$ cat src/rtl/patch_pkg.sv
// Shared definitions for the patchifier / patch streamer pair.
// Optional class-token support is selected in the streamer with CLS_TOKEN_EN.
package patch_pkg;

   localparam logic [1:0] PATCHIFIER_IDLE  = 2'b00;
   localparam logic [1:0] PATCHIFIER_BUSY  = 2'b01;
   localparam logic [1:0] PATCHIFIER_READY = 2'b10;

   localparam int unsigned DEF_PIXEL_WIDTH = 24;

   typedef logic [DEF_PIXEL_WIDTH-1:0] pixel_t;

   typedef enum logic {
      ST_IDLE   = 1'b0,
      ST_STREAM = 1'b1
   } stream_state_t;

   // Index width for a counter covering n values, never narrower than one bit.
   function automatic int unsigned idx_width(input int unsigned n);
      return (n > 1) ? $clog2(n) : 1;
   endfunction

endpackage

$ cat src/rtl/patch_beat_counter.sv
// Nested position/patch counter: position wraps at POS_LIMIT and carries into
// the patch count, which wraps at PATCH_LIMIT. o_last flags the final beat.
module patch_beat_counter
   import patch_pkg::*;
#(
   parameter  int unsigned POS_LIMIT   = 4,
   parameter  int unsigned PATCH_LIMIT = 4,
   localparam int unsigned POS_W       = idx_width(POS_LIMIT),
   localparam int unsigned PIDX_W      = idx_width(PATCH_LIMIT)
) (
   input  logic              clk,
   input  logic              reset,
   input  logic              i_clr,
   input  logic              i_en,
   output logic [POS_W-1:0]  o_pos,
   output logic [PIDX_W-1:0] o_patch,
   output logic              o_last
);

   logic [POS_W-1:0]  r_pos;
   logic [PIDX_W-1:0] r_patch;
   logic              w_pos_wrap;
   logic              w_patch_wrap;

   assign w_pos_wrap   = (r_pos == POS_W'(POS_LIMIT - 1));
   assign w_patch_wrap = (r_patch == PIDX_W'(PATCH_LIMIT - 1));

   always_ff @(posedge clk) begin
      if (reset || i_clr) begin
         r_pos   <= '0;
         r_patch <= '0;
      end else if (i_en) begin
         if (w_pos_wrap) begin
            r_pos   <= '0;
            r_patch <= w_patch_wrap ? '0 : r_patch + 1'b1;
         end else begin
            r_pos <= r_pos + 1'b1;
         end
      end
   end

   assign o_pos   = r_pos;
   assign o_patch = r_patch;
   assign o_last  = w_pos_wrap && w_patch_wrap;

endmodule

$ cat src/rtl/patch_streamer.sv
// Captures the patchifier's patch array and streams it one pixel per beat,
// patch-major. Define CLS_TOKEN_EN to prepend a class-token patch.
module patch_streamer
   import patch_pkg::*;
#(
   parameter int unsigned CHANNEL_SIZE      = 8,
   parameter int unsigned NUM_CHANNELS      = 3,
   parameter int unsigned PIXEL_WIDTH       = CHANNEL_SIZE * NUM_CHANNELS,
   parameter int unsigned IMG_WIDTH         = 4,
   parameter int unsigned IMG_HEIGHT        = 4,
   parameter int unsigned PATCH_SIZE        = 2,
   parameter int unsigned TOTAL_NUM_PATCHES = (IMG_WIDTH / PATCH_SIZE) * (IMG_HEIGHT / PATCH_SIZE),
   parameter int unsigned PATCH_VECTOR_SIZE = PATCH_SIZE * PATCH_SIZE,
`ifdef CLS_TOKEN_EN
   parameter int unsigned NUM_OUT_PATCHES   = TOTAL_NUM_PATCHES + 1,
`else
   parameter int unsigned NUM_OUT_PATCHES   = TOTAL_NUM_PATCHES,
`endif
   parameter int unsigned PIDX_W            = idx_width(NUM_OUT_PATCHES),
   parameter int unsigned POS_W             = idx_width(PATCH_VECTOR_SIZE)
) (
   input  logic                   clk,
   input  logic                   reset,
   input  logic [1:0]             in_state,
   input  logic [PIXEL_WIDTH-1:0] all_patches [TOTAL_NUM_PATCHES][PATCH_VECTOR_SIZE],
   output logic                   output_taken,
`ifdef CLS_TOKEN_EN
   input  logic [PIXEL_WIDTH-1:0] cls_token,
`endif
   output logic                   out_valid,
   input  logic                   out_ready,
   output logic [PIXEL_WIDTH-1:0] out_pixel,
   output logic [PIDX_W-1:0]      out_patch_idx,
   output logic [POS_W-1:0]       out_pos_idx,
   output logic                   out_last,
   output logic                   busy,
   output logic                   frame_done
);

   localparam int unsigned IMG_W = idx_width(TOTAL_NUM_PATCHES);

   stream_state_t          r_state;
   stream_state_t          w_next;
   logic [PIXEL_WIDTH-1:0] r_buf [TOTAL_NUM_PATCHES][PATCH_VECTOR_SIZE];
   logic                   r_output_taken;
   logic                   r_frame_done;
   logic                   w_stream;
   logic                   w_capture;
   logic                   w_hs;
   logic                   w_last;
   logic [POS_W-1:0]       w_pos;
   logic [PIDX_W-1:0]      w_patch;
   logic [IMG_W-1:0]       w_img_idx;
   logic [PIXEL_WIDTH-1:0] w_pix;

   assign w_stream  = (r_state == ST_STREAM);
   assign w_capture = (r_state == ST_IDLE) && (in_state == PATCHIFIER_READY);
   assign w_hs      = w_stream && out_ready;

   patch_beat_counter #(
      .POS_LIMIT   (PATCH_VECTOR_SIZE),
      .PATCH_LIMIT (NUM_OUT_PATCHES)
   ) u_beat_counter (
      .clk     (clk),
      .reset   (reset),
      .i_clr   (w_capture),
      .i_en    (w_hs),
      .o_pos   (w_pos),
      .o_patch (w_patch),
      .o_last  (w_last)
   );

   always_ff @(posedge clk) begin
      if (reset) begin
         r_state        <= ST_IDLE;
         r_output_taken <= 1'b0;
         r_frame_done   <= 1'b0;
      end else begin
         r_state        <= w_next;
         r_output_taken <= w_capture;
         r_frame_done   <= w_hs && w_last;
      end
   end

   // Buffer has no reset: its contents only matter after a capture.
   always_ff @(posedge clk) begin
      if (w_capture) begin
         r_buf <= all_patches;
      end
   end

   always_comb begin
      w_next = r_state;
      case (r_state)
         ST_IDLE:   if (w_capture)      w_next = ST_STREAM;
         ST_STREAM: if (w_hs && w_last) w_next = ST_IDLE;
         default:                       w_next = ST_IDLE;
      endcase
   end

`ifdef CLS_TOKEN_EN
   assign w_img_idx = IMG_W'(w_patch - 1'b1);
   assign w_pix     = (w_patch == '0) ? cls_token : r_buf[w_img_idx][w_pos];
`else
   assign w_img_idx = IMG_W'(w_patch);
   assign w_pix     = r_buf[w_img_idx][w_pos];
`endif

   always_comb begin
      out_valid     = 1'b0;
      out_pixel     = '0;
      out_patch_idx = '0;
      out_pos_idx   = '0;
      out_last      = 1'b0;
      if (w_stream) begin
         out_valid     = 1'b1;
         out_pixel     = w_pix;
         out_patch_idx = w_patch;
         out_pos_idx   = w_pos;
         out_last      = w_last;
      end
   end

   assign output_taken = r_output_taken;
   assign busy         = w_stream;
   assign frame_done   = r_frame_done;

endmodule

$ cat config.mk
export PLATFORM = ihp-sg13g2
export DESIGN_NAME = patch_streamer
export DESIGN_NICKNAME = d
export VERILOG_FILES = /design/src/rtl/patch_pkg.sv /design/src/rtl/patch_beat_counter.sv /design/src/rtl/patch_streamer.sv
export SDC_FILE = /design/constraint.sdc
export NUM_CORES = 1
export LEC_CHECK = 0
export ABC_CLOCK_PERIOD_IN_PS = 1400
export BUFFER_PORTS_ARGS = -buffer_cell sg13g2_buf_1
export CAP_MARGIN = 25
export CORE_MARGIN = 30
export CORE_UTILIZATION = 54
export CTS_CLUSTER_SIZE = 8
export DETAILED_ROUTE_END_ITERATION = 8
export PLACE_DENSITY = 0.9
export SYNTH_ARGS = -nofsm -noshare
export SYNTH_HDL_FRONTEND = slang
export SYNTH_SLANG_ARGS = --single-unit
export TNS_END_PERCENT = 1
$ cat constraint.sdc
create_clock -name clk -period 1.4 [get_ports clk]
set_input_delay 0.28 -clock clk [delete_from_list [all_inputs] [get_ports clk]]
set_output_delay 0.28 -clock clk [all_outputs]
set_load 0.05 [all_outputs]
==> results.yml, run 1 <==
status:
  status: "finished, violations left"
  violations: "setup timing"
routing:
  wl_metal4_um: 3910
  vias: 13500
  dr.first_iter.drc_count: 990
  dr.pass1.iters: 5
  ant_nets: 0
  wl_um: 89200
  routedWlPerCell_um: 38.8
  wl_metal2_um: 46800
  viasPerCell: 5.88
  metal3_length_um: 38300
  drc: 0
sta:
  slew-limit-headroom: 0.875
  report.final.slew_viol_count: 0
  drv_fanout: 0
  skew_ps: 7.57
  min_period_ps: 1930
  setup_violations: 26
  rsz0062_at_grt: "yes"
  post-route-period-util: 1.38
  fin_ws_ps: -526
  worst_slew_pin_slew_ps: 313
  max_freq_mhz: 519
  final-hold-violation-count: 0
global_routing:
  grt_max_degree: 9
  grt_pass1_wl_um: 123000
  grt_pass1_vias: 14200
  grt_usage: 0.115
  grt-ovfl-total: 0
  antenna_found_initial: 0
cells_and_area:
  instances_no_fill: 2297
  utilization: 0.703
  area_delta_synth_final_pct: 28.4
  drive_gt1_frac: 0.135
  fillers: 2530
  nets: 2680
  num_antenna_cells: 0
critical_path:
  crit_path_end_kind: "output pin"
  crit_type: "reg -> out"
  worstPathArrival_ps: 1650
  path_max_fanout: 8
  rr_worst_depth: 7
  cp_data_required_time_ps: 1120
  start_kind: "flip-flop"
logic_synthesis:
  syn-cell-area_um2: 34400
  yosysWarnings: 1
  synth_cell_types: 33
  synth-xor-area-share: 0.00169
  synth_comb_area_leader: "multiplexers"
  yosysSeqAreaShare: 0.557
  avgSynthCellArea_um2: 26.2
  synth-compound-area-share: 0.0429
  ys_ff_latch: 391
  synth_mux_area_frac: 0.267
  synthFlopType: "dfrbpq_1"
  synthSimpleGateAreaFrac: 0.0600
  syn_inst: 1312
place:
  place.port_buffers: 421
  dp_cells: 2227
  dp_slack_ps: -310
  dp_hpwl_um: 74000
  gp_congestion: 0.609
floorplan:
  pin_count: 422
  nWellTaps: 0
  dieArea_um2: 97600
  initial_core_util: 0.547
  core-area_um2: 62900
  dieHeight_um: 312
  die_w_um: 312
  rows: 66
clocking:
  clockBufferDepth: 3
  insertion_delay_ps: 340
  numCtsBuffers: 58
  clk_pin_slew_ps: 30
  h-tree-depth: 3
  cts_hold_buf: 0
  clock-root-buffer: "buf_8"
  cts_tree: "done"
  cts.sinks: 391
power_and_ir_drop:
  powerDensity_nw_per_um2: 705
  leakagePower_nw: 1570
  ir_worst_vdd_mv: 19.9
flow_run:
  maxCapViolations: 0
worst_hold_path:
  holdPathStages: 2
  hold_path_class: "in -> reg"
==> metal layers <==
layer	GRT usage	vias to the layer above	part of all wire
Metal5	0.000699	-	0.0022
Metal4	0.00379	10	0.044
Metal3	0.179	461	0.43
Metal2	0.287	6337	0.52
Metal1	-	6692	-
==> cells in the mapped netlist (2+ instances only) <==
cell,n,area (um2)
a21o_1,24,305
a21oi_1,27,245
mux2_1,432,7840
or2_1,11,99.8
buf_8,55,1300
nor3_1,5,45.4
inv_1,2,10.9
and2_1,4,36.3
buf_16,17,771
o21ai_1,48,435
xor2_1,3,43.5
mux4_1,35,1330
a22oi_1,13,141
nor2b_1,28,254
nor4_2,24,523
buf_1,2,14.5
dfrbpq_1,391,19200
nor2_1,74,537
nand2_1,3,21.8
a221oi_1,24,348
nand4_1,2,21.8
buf_2,8,72.6
buf_4,21,305
nand2b_1,50,454
==> worst max-delay path, cell delays in order (launching register included) <==
cell and delay [ps]:
dfrbpq_1 180, buf_8 100, buf_8 100, buf_4 100
buf_2 100, nand2b_1 60, o21ai_1 60, a221oi_1 260
a21o_2 230, buf_8 110
==> flip-flops by register name (all words and copies together), names as in the netlist <==
name                    flops
r_buf                     384
frame_done                  1
output_taken                1
u_beat_counter.o_pos        2
busy                        1
u_beat_counter.o_patch      2
==> final cells by class <==
type                            instances  area, um2  share of cell area
Timing Repair Buffer                  632       6530               0.148
Multi-Input combinational cell        814      12900               0.292
Inverter                                3       18.1            0.000411
Tie cell                              391       2840              0.0642
Clock inverter                          1       5.44            0.000123
Sequential cell                       391      19200               0.434
Clock buffer                           65       2750              0.0623
==> power by group <==
part | internal, mW | total [mW] | switching [mW]
sequential | 17.5 | 18.3 | 0.805
combinational | 2.01 | 3.36 | 1.35
clock | 6.24 | 9.54 | 3.30
total | 25.7 | 31.2 | 5.46
==> per-stage QoR <==
step,hold WS (ps),total power [mW],setup TNS [ps],cell area (um2)
floorplan,297,20.4,0,37200
finish,128,31.2,-11290,44200
global placement,307,21.4,-4140,40900
detailed placement,307,21.6,-5060,40900
CTS,89.1,31.1,-12730,44000
global route,73.0,31.9,-14020,44200
==> cell usage in the layout, fill, tap and decap left out, types with 2 or more instances in the layout <==
master	netlist	routed
nor2_1	74	60
inv_1	2	3
nor3_1	5	4
tiehi	1	391
xor2_1	3	3
nor4_2	24	24
a21o_1	24	15
a221oi_1	24	24
dfrbpq_2	0	2
mux2_1	432	432
nor3_2	1	2
buf_2	8	60
or2_1	11	11
buf_1	2	450
and2_2	0	2
a21oi_2	0	5
o21ai_1	48	48
and2_1	4	2
a21o_2	0	9
nand4_1	2	2
buf_8	55	83
nand2b_1	50	50
nor2_2	1	15
buf_4	21	39
a21oi_1	27	22
mux4_1	35	35
dfrbpq_1	391	389
buf_16	17	65
nand2_2	1	3
nor2b_1	28	28
a22oi_1	13	13
==> repair_timing <==
action | in CTS | in global routing
pin swaps | 20 | 12
setup endpoints to repair | 29 | 29
setup buffers | 6 | 0
gates resized for setup | 61 | 26
==> final timing paths <==
kind,start,to,slack (ps)
worst min-delay path,all_patches[322],r_buf[322]$_DFFE_PP_,130
worst min register to register,r_buf[120]$_DFFE_PP_,r_buf[120]$_DFFE_PP_,310
worst max register to register,busy$_SDFF_PP0_,r_buf[268]$_DFFE_PP_,100
worst max-delay path,u_beat_counter.o_patch[0]$_SDFFE_PP0P_,out_pixel[22],-530
==> cells by family (layout without fill, tap and decap cells) <==
kind of cell,Yosys count,count (layout)
compound gates,136,136
xor+xnor,4,4
buf+inv,106,701
flops,391,391
mux,467,467
other cells,1,391
simple gates,207,207
No activity file was read; power rests on OpenSTA's default activity.
==> run 2, diff against run 1 <==
--- a/config.mk
+++ b/config.mk
@@ -16,4 +16,4 @@
 export SYNTH_ARGS = -nofsm -noshare
 export SYNTH_HDL_FRONTEND = slang
 export SYNTH_SLANG_ARGS = --single-unit
-export TNS_END_PERCENT = 1
+export TNS_END_PERCENT = 100
==> results.yml, run 2 (synthesis results as in run 1) <==
worst_hold_path:
  hp-start: "all_patches[322]"
  holdPathStages: 2
  min_to: "r_buf[322]$_DFFE_PP_"
  hold_path_class: "in -> reg"
power_and_ir_drop:
  ir_worst_vdd_mv: 20.0
  p_total_mw: 31.2
  powerDensity_nw_per_um2: 701
  leakagePower_nw: 1560
critical_path:
  crit_chain: "buf_8 > buf_8 > buf_8 > buf_2 > nand2b_1 > o21ai_1 > a221oi_1 > a21o_2 > buf_8"
  crit_type: "reg -> out"
  r2r_end: "r_buf[268]$_DFFE_PP_"
  crit_path_end_kind: "output pin"
  crit_slowest_cell: "a221oi_1"
  cp_data_required_time_ps: 1120
  critical-path-max-stage-delay_ps: 270
  r2r_slack_ps: 130
  start_kind: "flip-flop"
  path_max_fanout: 8
  crit_top_cell: "buf_8"
  worstPathArrival_ps: 1640
  r2r-start: "busy$_SDFF_PP0_"
  rr_worst_depth: 7
cells_and_area:
  top_register: "r_buf"
  register_area_um2: 19200
  num_antenna_cells: 0
  drive_gt1_frac: 0.144
  layout_common_cells: "buf_1, mux2_1, tiehi"
  fillers: 2486
  utilization: 0.708
  area_delta_synth_final_pct: 29.3
  nets: 2691
  multi_input_area_um2: 12900
  instances_no_fill: 2308
  layout_commonest_cell: "buf_1"
  largest_register_ffs: 384
floorplan:
  core-area_um2: 62900
  dieHeight_um: 312
  rows: 66
  nWellTaps: 0
  dieArea_um2: 97600
  pin_count: 422
  die_w_um: 312
  initial_core_util: 0.547
clocking:
  cts_hold_buf: 0
  numCtsBuffers: 58
  clock-root-buffer: "buf_8"
  h-tree-depth: 3
  clockBufferDepth: 3
  cts.sinks: 391
  cts_tree: "done"
  insertion_delay_ps: 340
  clk_pin_slew_ps: 30
flow_run:
  maxCapViolations: 0
sta:
  report.final.slew_viol_count: 0
  worst_slew_pin_slew_ps: 301
  final-hold-violation-count: 0
  min_period_ps: 1920
  whs_ps: 128
  rsz0062_at_grt: "yes"
  fin_ws_ps: -519
  final.setup.tns_ps: -11260
  slew-limit-headroom: 0.880
  post-route-period-util: 1.37
  max_freq_mhz: 521
  setup_violations: 26
  drv_fanout: 0
  skew_ps: 9.02
routing:
  dr.first_iter.drc_count: 1097
  metal3_length_um: 38800
  viasPerCell: 5.89
  top_layer: "Metal5"
  routedWlPerCell_um: 39.0
  wl_metal2_um: 46900
  wl_um: 90000
  wl_metal4_um: 4280
  drc: 0
  vias: 13600
  ant_nets: 0
  dr.pass1.iters: 5
place:
  dp_hpwl_um: 74000
  dp_cells: 2227
  gp_congestion: 0.609
  place.port_buffers: 421
global_routing:
  grt_max_degree: 9
  grt_pass1_wl_um: 123000
  grt_usage: 0.115
  antenna_found_initial: 0
  grt-ovfl-total: 0
  grt_pass1_vias: 14200
status:
  violations: "setup timing"
  status: "finished, violations left"
[run 2: cell count changes in the layout (fill, tap and decap cells not counted), sizes merged]
| cell | delta |
|---|---|
| buf | +11 |
[run 2: worst max path at each step]
stage                                           start       endpoint  slack, ps  cells after the start
6_report       u_beat_counter.o_patch[0]$_SDFFE_PP0P_  out_pixel[22]       -520                      9
5_1_grt        u_beat_counter.o_patch[0]$_SDFFE_PP0P_   out_pixel[6]       -610                     11
4_1_cts        u_beat_counter.o_patch[0]$_SDFFE_PP0P_  out_pixel[10]       -560                     10
3_5_place_dp   u_beat_counter.o_patch[0]$_SDFFE_PP0P_  out_pixel[22]       -310                      9
3_3_place_gp   u_beat_counter.o_patch[0]$_SDFFE_PP0P_  out_pixel[22]       -310                      9
2_1_floorplan                         busy$_SDFF_PP0_   out_pixel[0]         10                      6
[run 2: through the flow]
step | setup slack [ps] | area (um2)
2_1_floorplan | 14.2 | 37200
3_3_place_gp | -310 | 40900
3_5_place_dp | -310 | 40900
4_1_cts | -565 | 44200
5_1_grt | -612 | 44500
6_report | -519 | 44500
[run 2: what timing repair did]
item	in CTS	in global routing
resized for setup	87	32
endpoints found under the setup margin	29	29
cloned	0	0
pin swaps	36	20
setup buffers	10	8
[run 2: routing by layer]
| metal | up-vias | global-route usage |
|---|---|---|
| Metal5 | - | 0 |
| Metal4 | 2 | 0.00370 |
| Metal3 | 462 | 0.179 |
| Metal2 | 6418 | 0.288 |
| Metal1 | 6709 | - |
[run 2: layout make-up]
type                    count  share of cell area
clock buffers              65              0.0619
repair buffers            643               0.152
tie cells                 391              0.0638
clock inverters             1            0.000122
flip-flops and latches    391               0.431
inverters                   3            0.000408
multi-input cells         814               0.291
[run 2: power by group]
part	switching [mW]	total (mW)	internal, mW
clock network	3.31	9.54	6.24
logic	1.36	3.39	2.02
registers	0.805	18.3	17.5
total	5.47	31.2	25.7
[run 2: worst max-delay path, delay by kind of cell (launching register included)]
kind | cells | cell delay, ps
buffers and inverters | 5 | 490
AO/OA/AOI/OAI | 3 | 550
AND/OR/NAND/NOR | 1 | 60
flip-flops | 1 | 180
==> run 3, diff against run 2 <==
--- a/config.mk
+++ b/config.mk
@@ -13,6 +13,7 @@
 export CTS_CLUSTER_SIZE = 8
 export DETAILED_ROUTE_END_ITERATION = 8
 export PLACE_DENSITY = 0.9
+export SETUP_SLACK_MARGIN = 0.2
 export SYNTH_ARGS = -nofsm -noshare
 export SYNTH_HDL_FRONTEND = slang
 export SYNTH_SLANG_ARGS = --single-unit
==> results.yml, run 3 (synthesis results as in run 1) <==
cells_and_area:
  layout_common_cells: "buf_1, mux2_1, tiehi"
  instances_no_fill: 2373
  stdcell_area_um2: 48000
  largest_register_ffs: 384
  layout_commonest_cell: "buf_1"
  area_delta_synth_final_pct: 39.6
  top_register: "r_buf"
  drive_gt1_frac: 0.170
  num_antenna_cells: 0
  nets: 2756
sta:
  skew_ps: 12.3
  post-route-period-util: 1.37
  final.setup.tns_ps: -12010
  slew-limit-headroom: 0.878
  max_freq_mhz: 520
  final-hold-violation-count: 0
  setup_violations: 30
  drv_fanout: 0
  report.final.slew_viol_count: 0
  fin_ws_ps: -524
  rsz0062_at_grt: "yes"
  min_period_ps: 1920
  worst_slew_pin_slew_ps: 307
critical_path:
  crit_top_cell: "buf_8"
  crit_chain: "buf_8 > buf_8 > buf_1 > nand2b_1 > o21ai_1 > a221oi_1 > a21o_1 > buf_8"
  cp_data_required_time_ps: 1120
  start_kind: "flip-flop"
  critical-path-max-stage-delay_ps: 220
  crit_slowest_cell: "dfrbpq_2"
  worstPathArrival_ps: 1640
  crit_type: "reg -> out"
  path_max_fanout: 8
  crit_path_end_kind: "output pin"
  r2r-start: "u_beat_counter.o_patch[0]$_SDFFE_PP0P_"
  crit_start: "u_beat_counter.o_patch[0]$_SDFFE_PP0P_"
routing:
  wl_metal4_um: 7230
  metal3_length_um: 40200
  viasPerCell: 6.15
  vias: 14600
  routedWlPerCell_um: 41.7
  dr.first_iter.drc_count: 1154
  drc: 0
  wl_metal2_um: 51500
  wl_um: 99000
  ant_nets: 0
  dr.pass1.iters: 5
floorplan:
  dieHeight_um: 312
  die_w_um: 312
  nWellTaps: 0
  initial_core_util: 0.547
  pin_count: 422
  dieArea_um2: 97600
  core-area_um2: 62900
  rows: 66
power_and_ir_drop:
  powerDensity_nw_per_um2: 667
  leakagePower_nw: 1480
  p_total_mw: 32.0
  ir_worst_vdd_mv: 9.71
clocking:
  insertion_delay_ps: 350
  cts_hold_buf: 0
  cts_tree: "done"
  clk_pin_slew_ps: 30
  numCtsBuffers: 58
  clockBufferDepth: 3
  cts.sinks: 391
  clock-root-buffer: "buf_8"
  h-tree-depth: 3
global_routing:
  grt-ovfl-total: 0
  grt_pass1_vias: 14600
  grt_pass1_wl_um: 126000
  grt_max_degree: 9
  grt_usage: 0.117
  antenna_found_initial: 0
place:
  gp_congestion: 0.578
  dpl-instance-area_um2: 40900
  place.port_buffers: 421
  dp_slack_ps: -313
  dp_hpwl_um: 72500
  dp_cells: 2224
worst_hold_path:
  hp-start: "all_patches[199]"
  hold_path_class: "in -> reg"
flow_run:
  maxCapViolations: 0
status:
  violations: "setup timing"
  status: "finished, violations left"
run 3: per-layer routing:
layer	up-vias	part of all wire	track usage
Metal1	6859	-	-
Metal2	7090	0.52	0.289
Metal3	636	0.41	0.178
Metal4	4	0.073	0.0140
Metal5	-	0.00069	0.000280
run 3: path summary, 6_finish.rpt:
check	to	slack [ps]	depth (start not counted)
worst max-delay path	out_pixel[0]	-520	8
worst min-delay path	r_buf[199]$_DFFE_PP_	130	2
worst max register to register	u_beat_counter.o_patch[1]$_SDFFE_PP0P_	-360	18
worst min register to register	r_buf[235]$_DFFE_PP_	310	1
run 3: metrics by stage:
stage	util	hold WS, ps
2_1_floorplan	-	297
5_1_grt	0.764	74.4
3_5_place_dp	0.651	308
3_3_place_gp	0.650	306
6_report	0.764	127
4_1_cts	0.720	87.1
run 3: area by class of cell:
| class | instances | area (um2) |
|---|---|---|
| clock inverters | 1 | 5.44 |
| clock buffers | 65 | 2750 |
| repair buffers | 708 | 10300 |
| fillers | 2126 | 14800 |
| tie cells | 391 | 2840 |
| multi-input cells | 814 | 13000 |
| flip-flops and latches | 391 | 19200 |
| inverters | 3 | 30.8 |
run 3: what timing repair did:
action,in CTS,in global routing
resized for setup,169,195
endpoints found under the setup margin,224,277
pin swaps,35,22
setup buffers,17,66
gates cloned,0,0
run 3: where the power goes:
part	internal (mW)	total, mW	switching (mW)
Combinational	2.46	4.02	1.57
Clock	6.24	9.69	3.45
Sequential	17.5	18.3	0.881
run 3: critical path, delay by kind of cell (launching register included):
kind	cells	cell delay (ps)
DFF	1	220
AOI/OAI and AO/OA	3	430
and+or+nand+nor	1	150
buffers and inverters	4	490
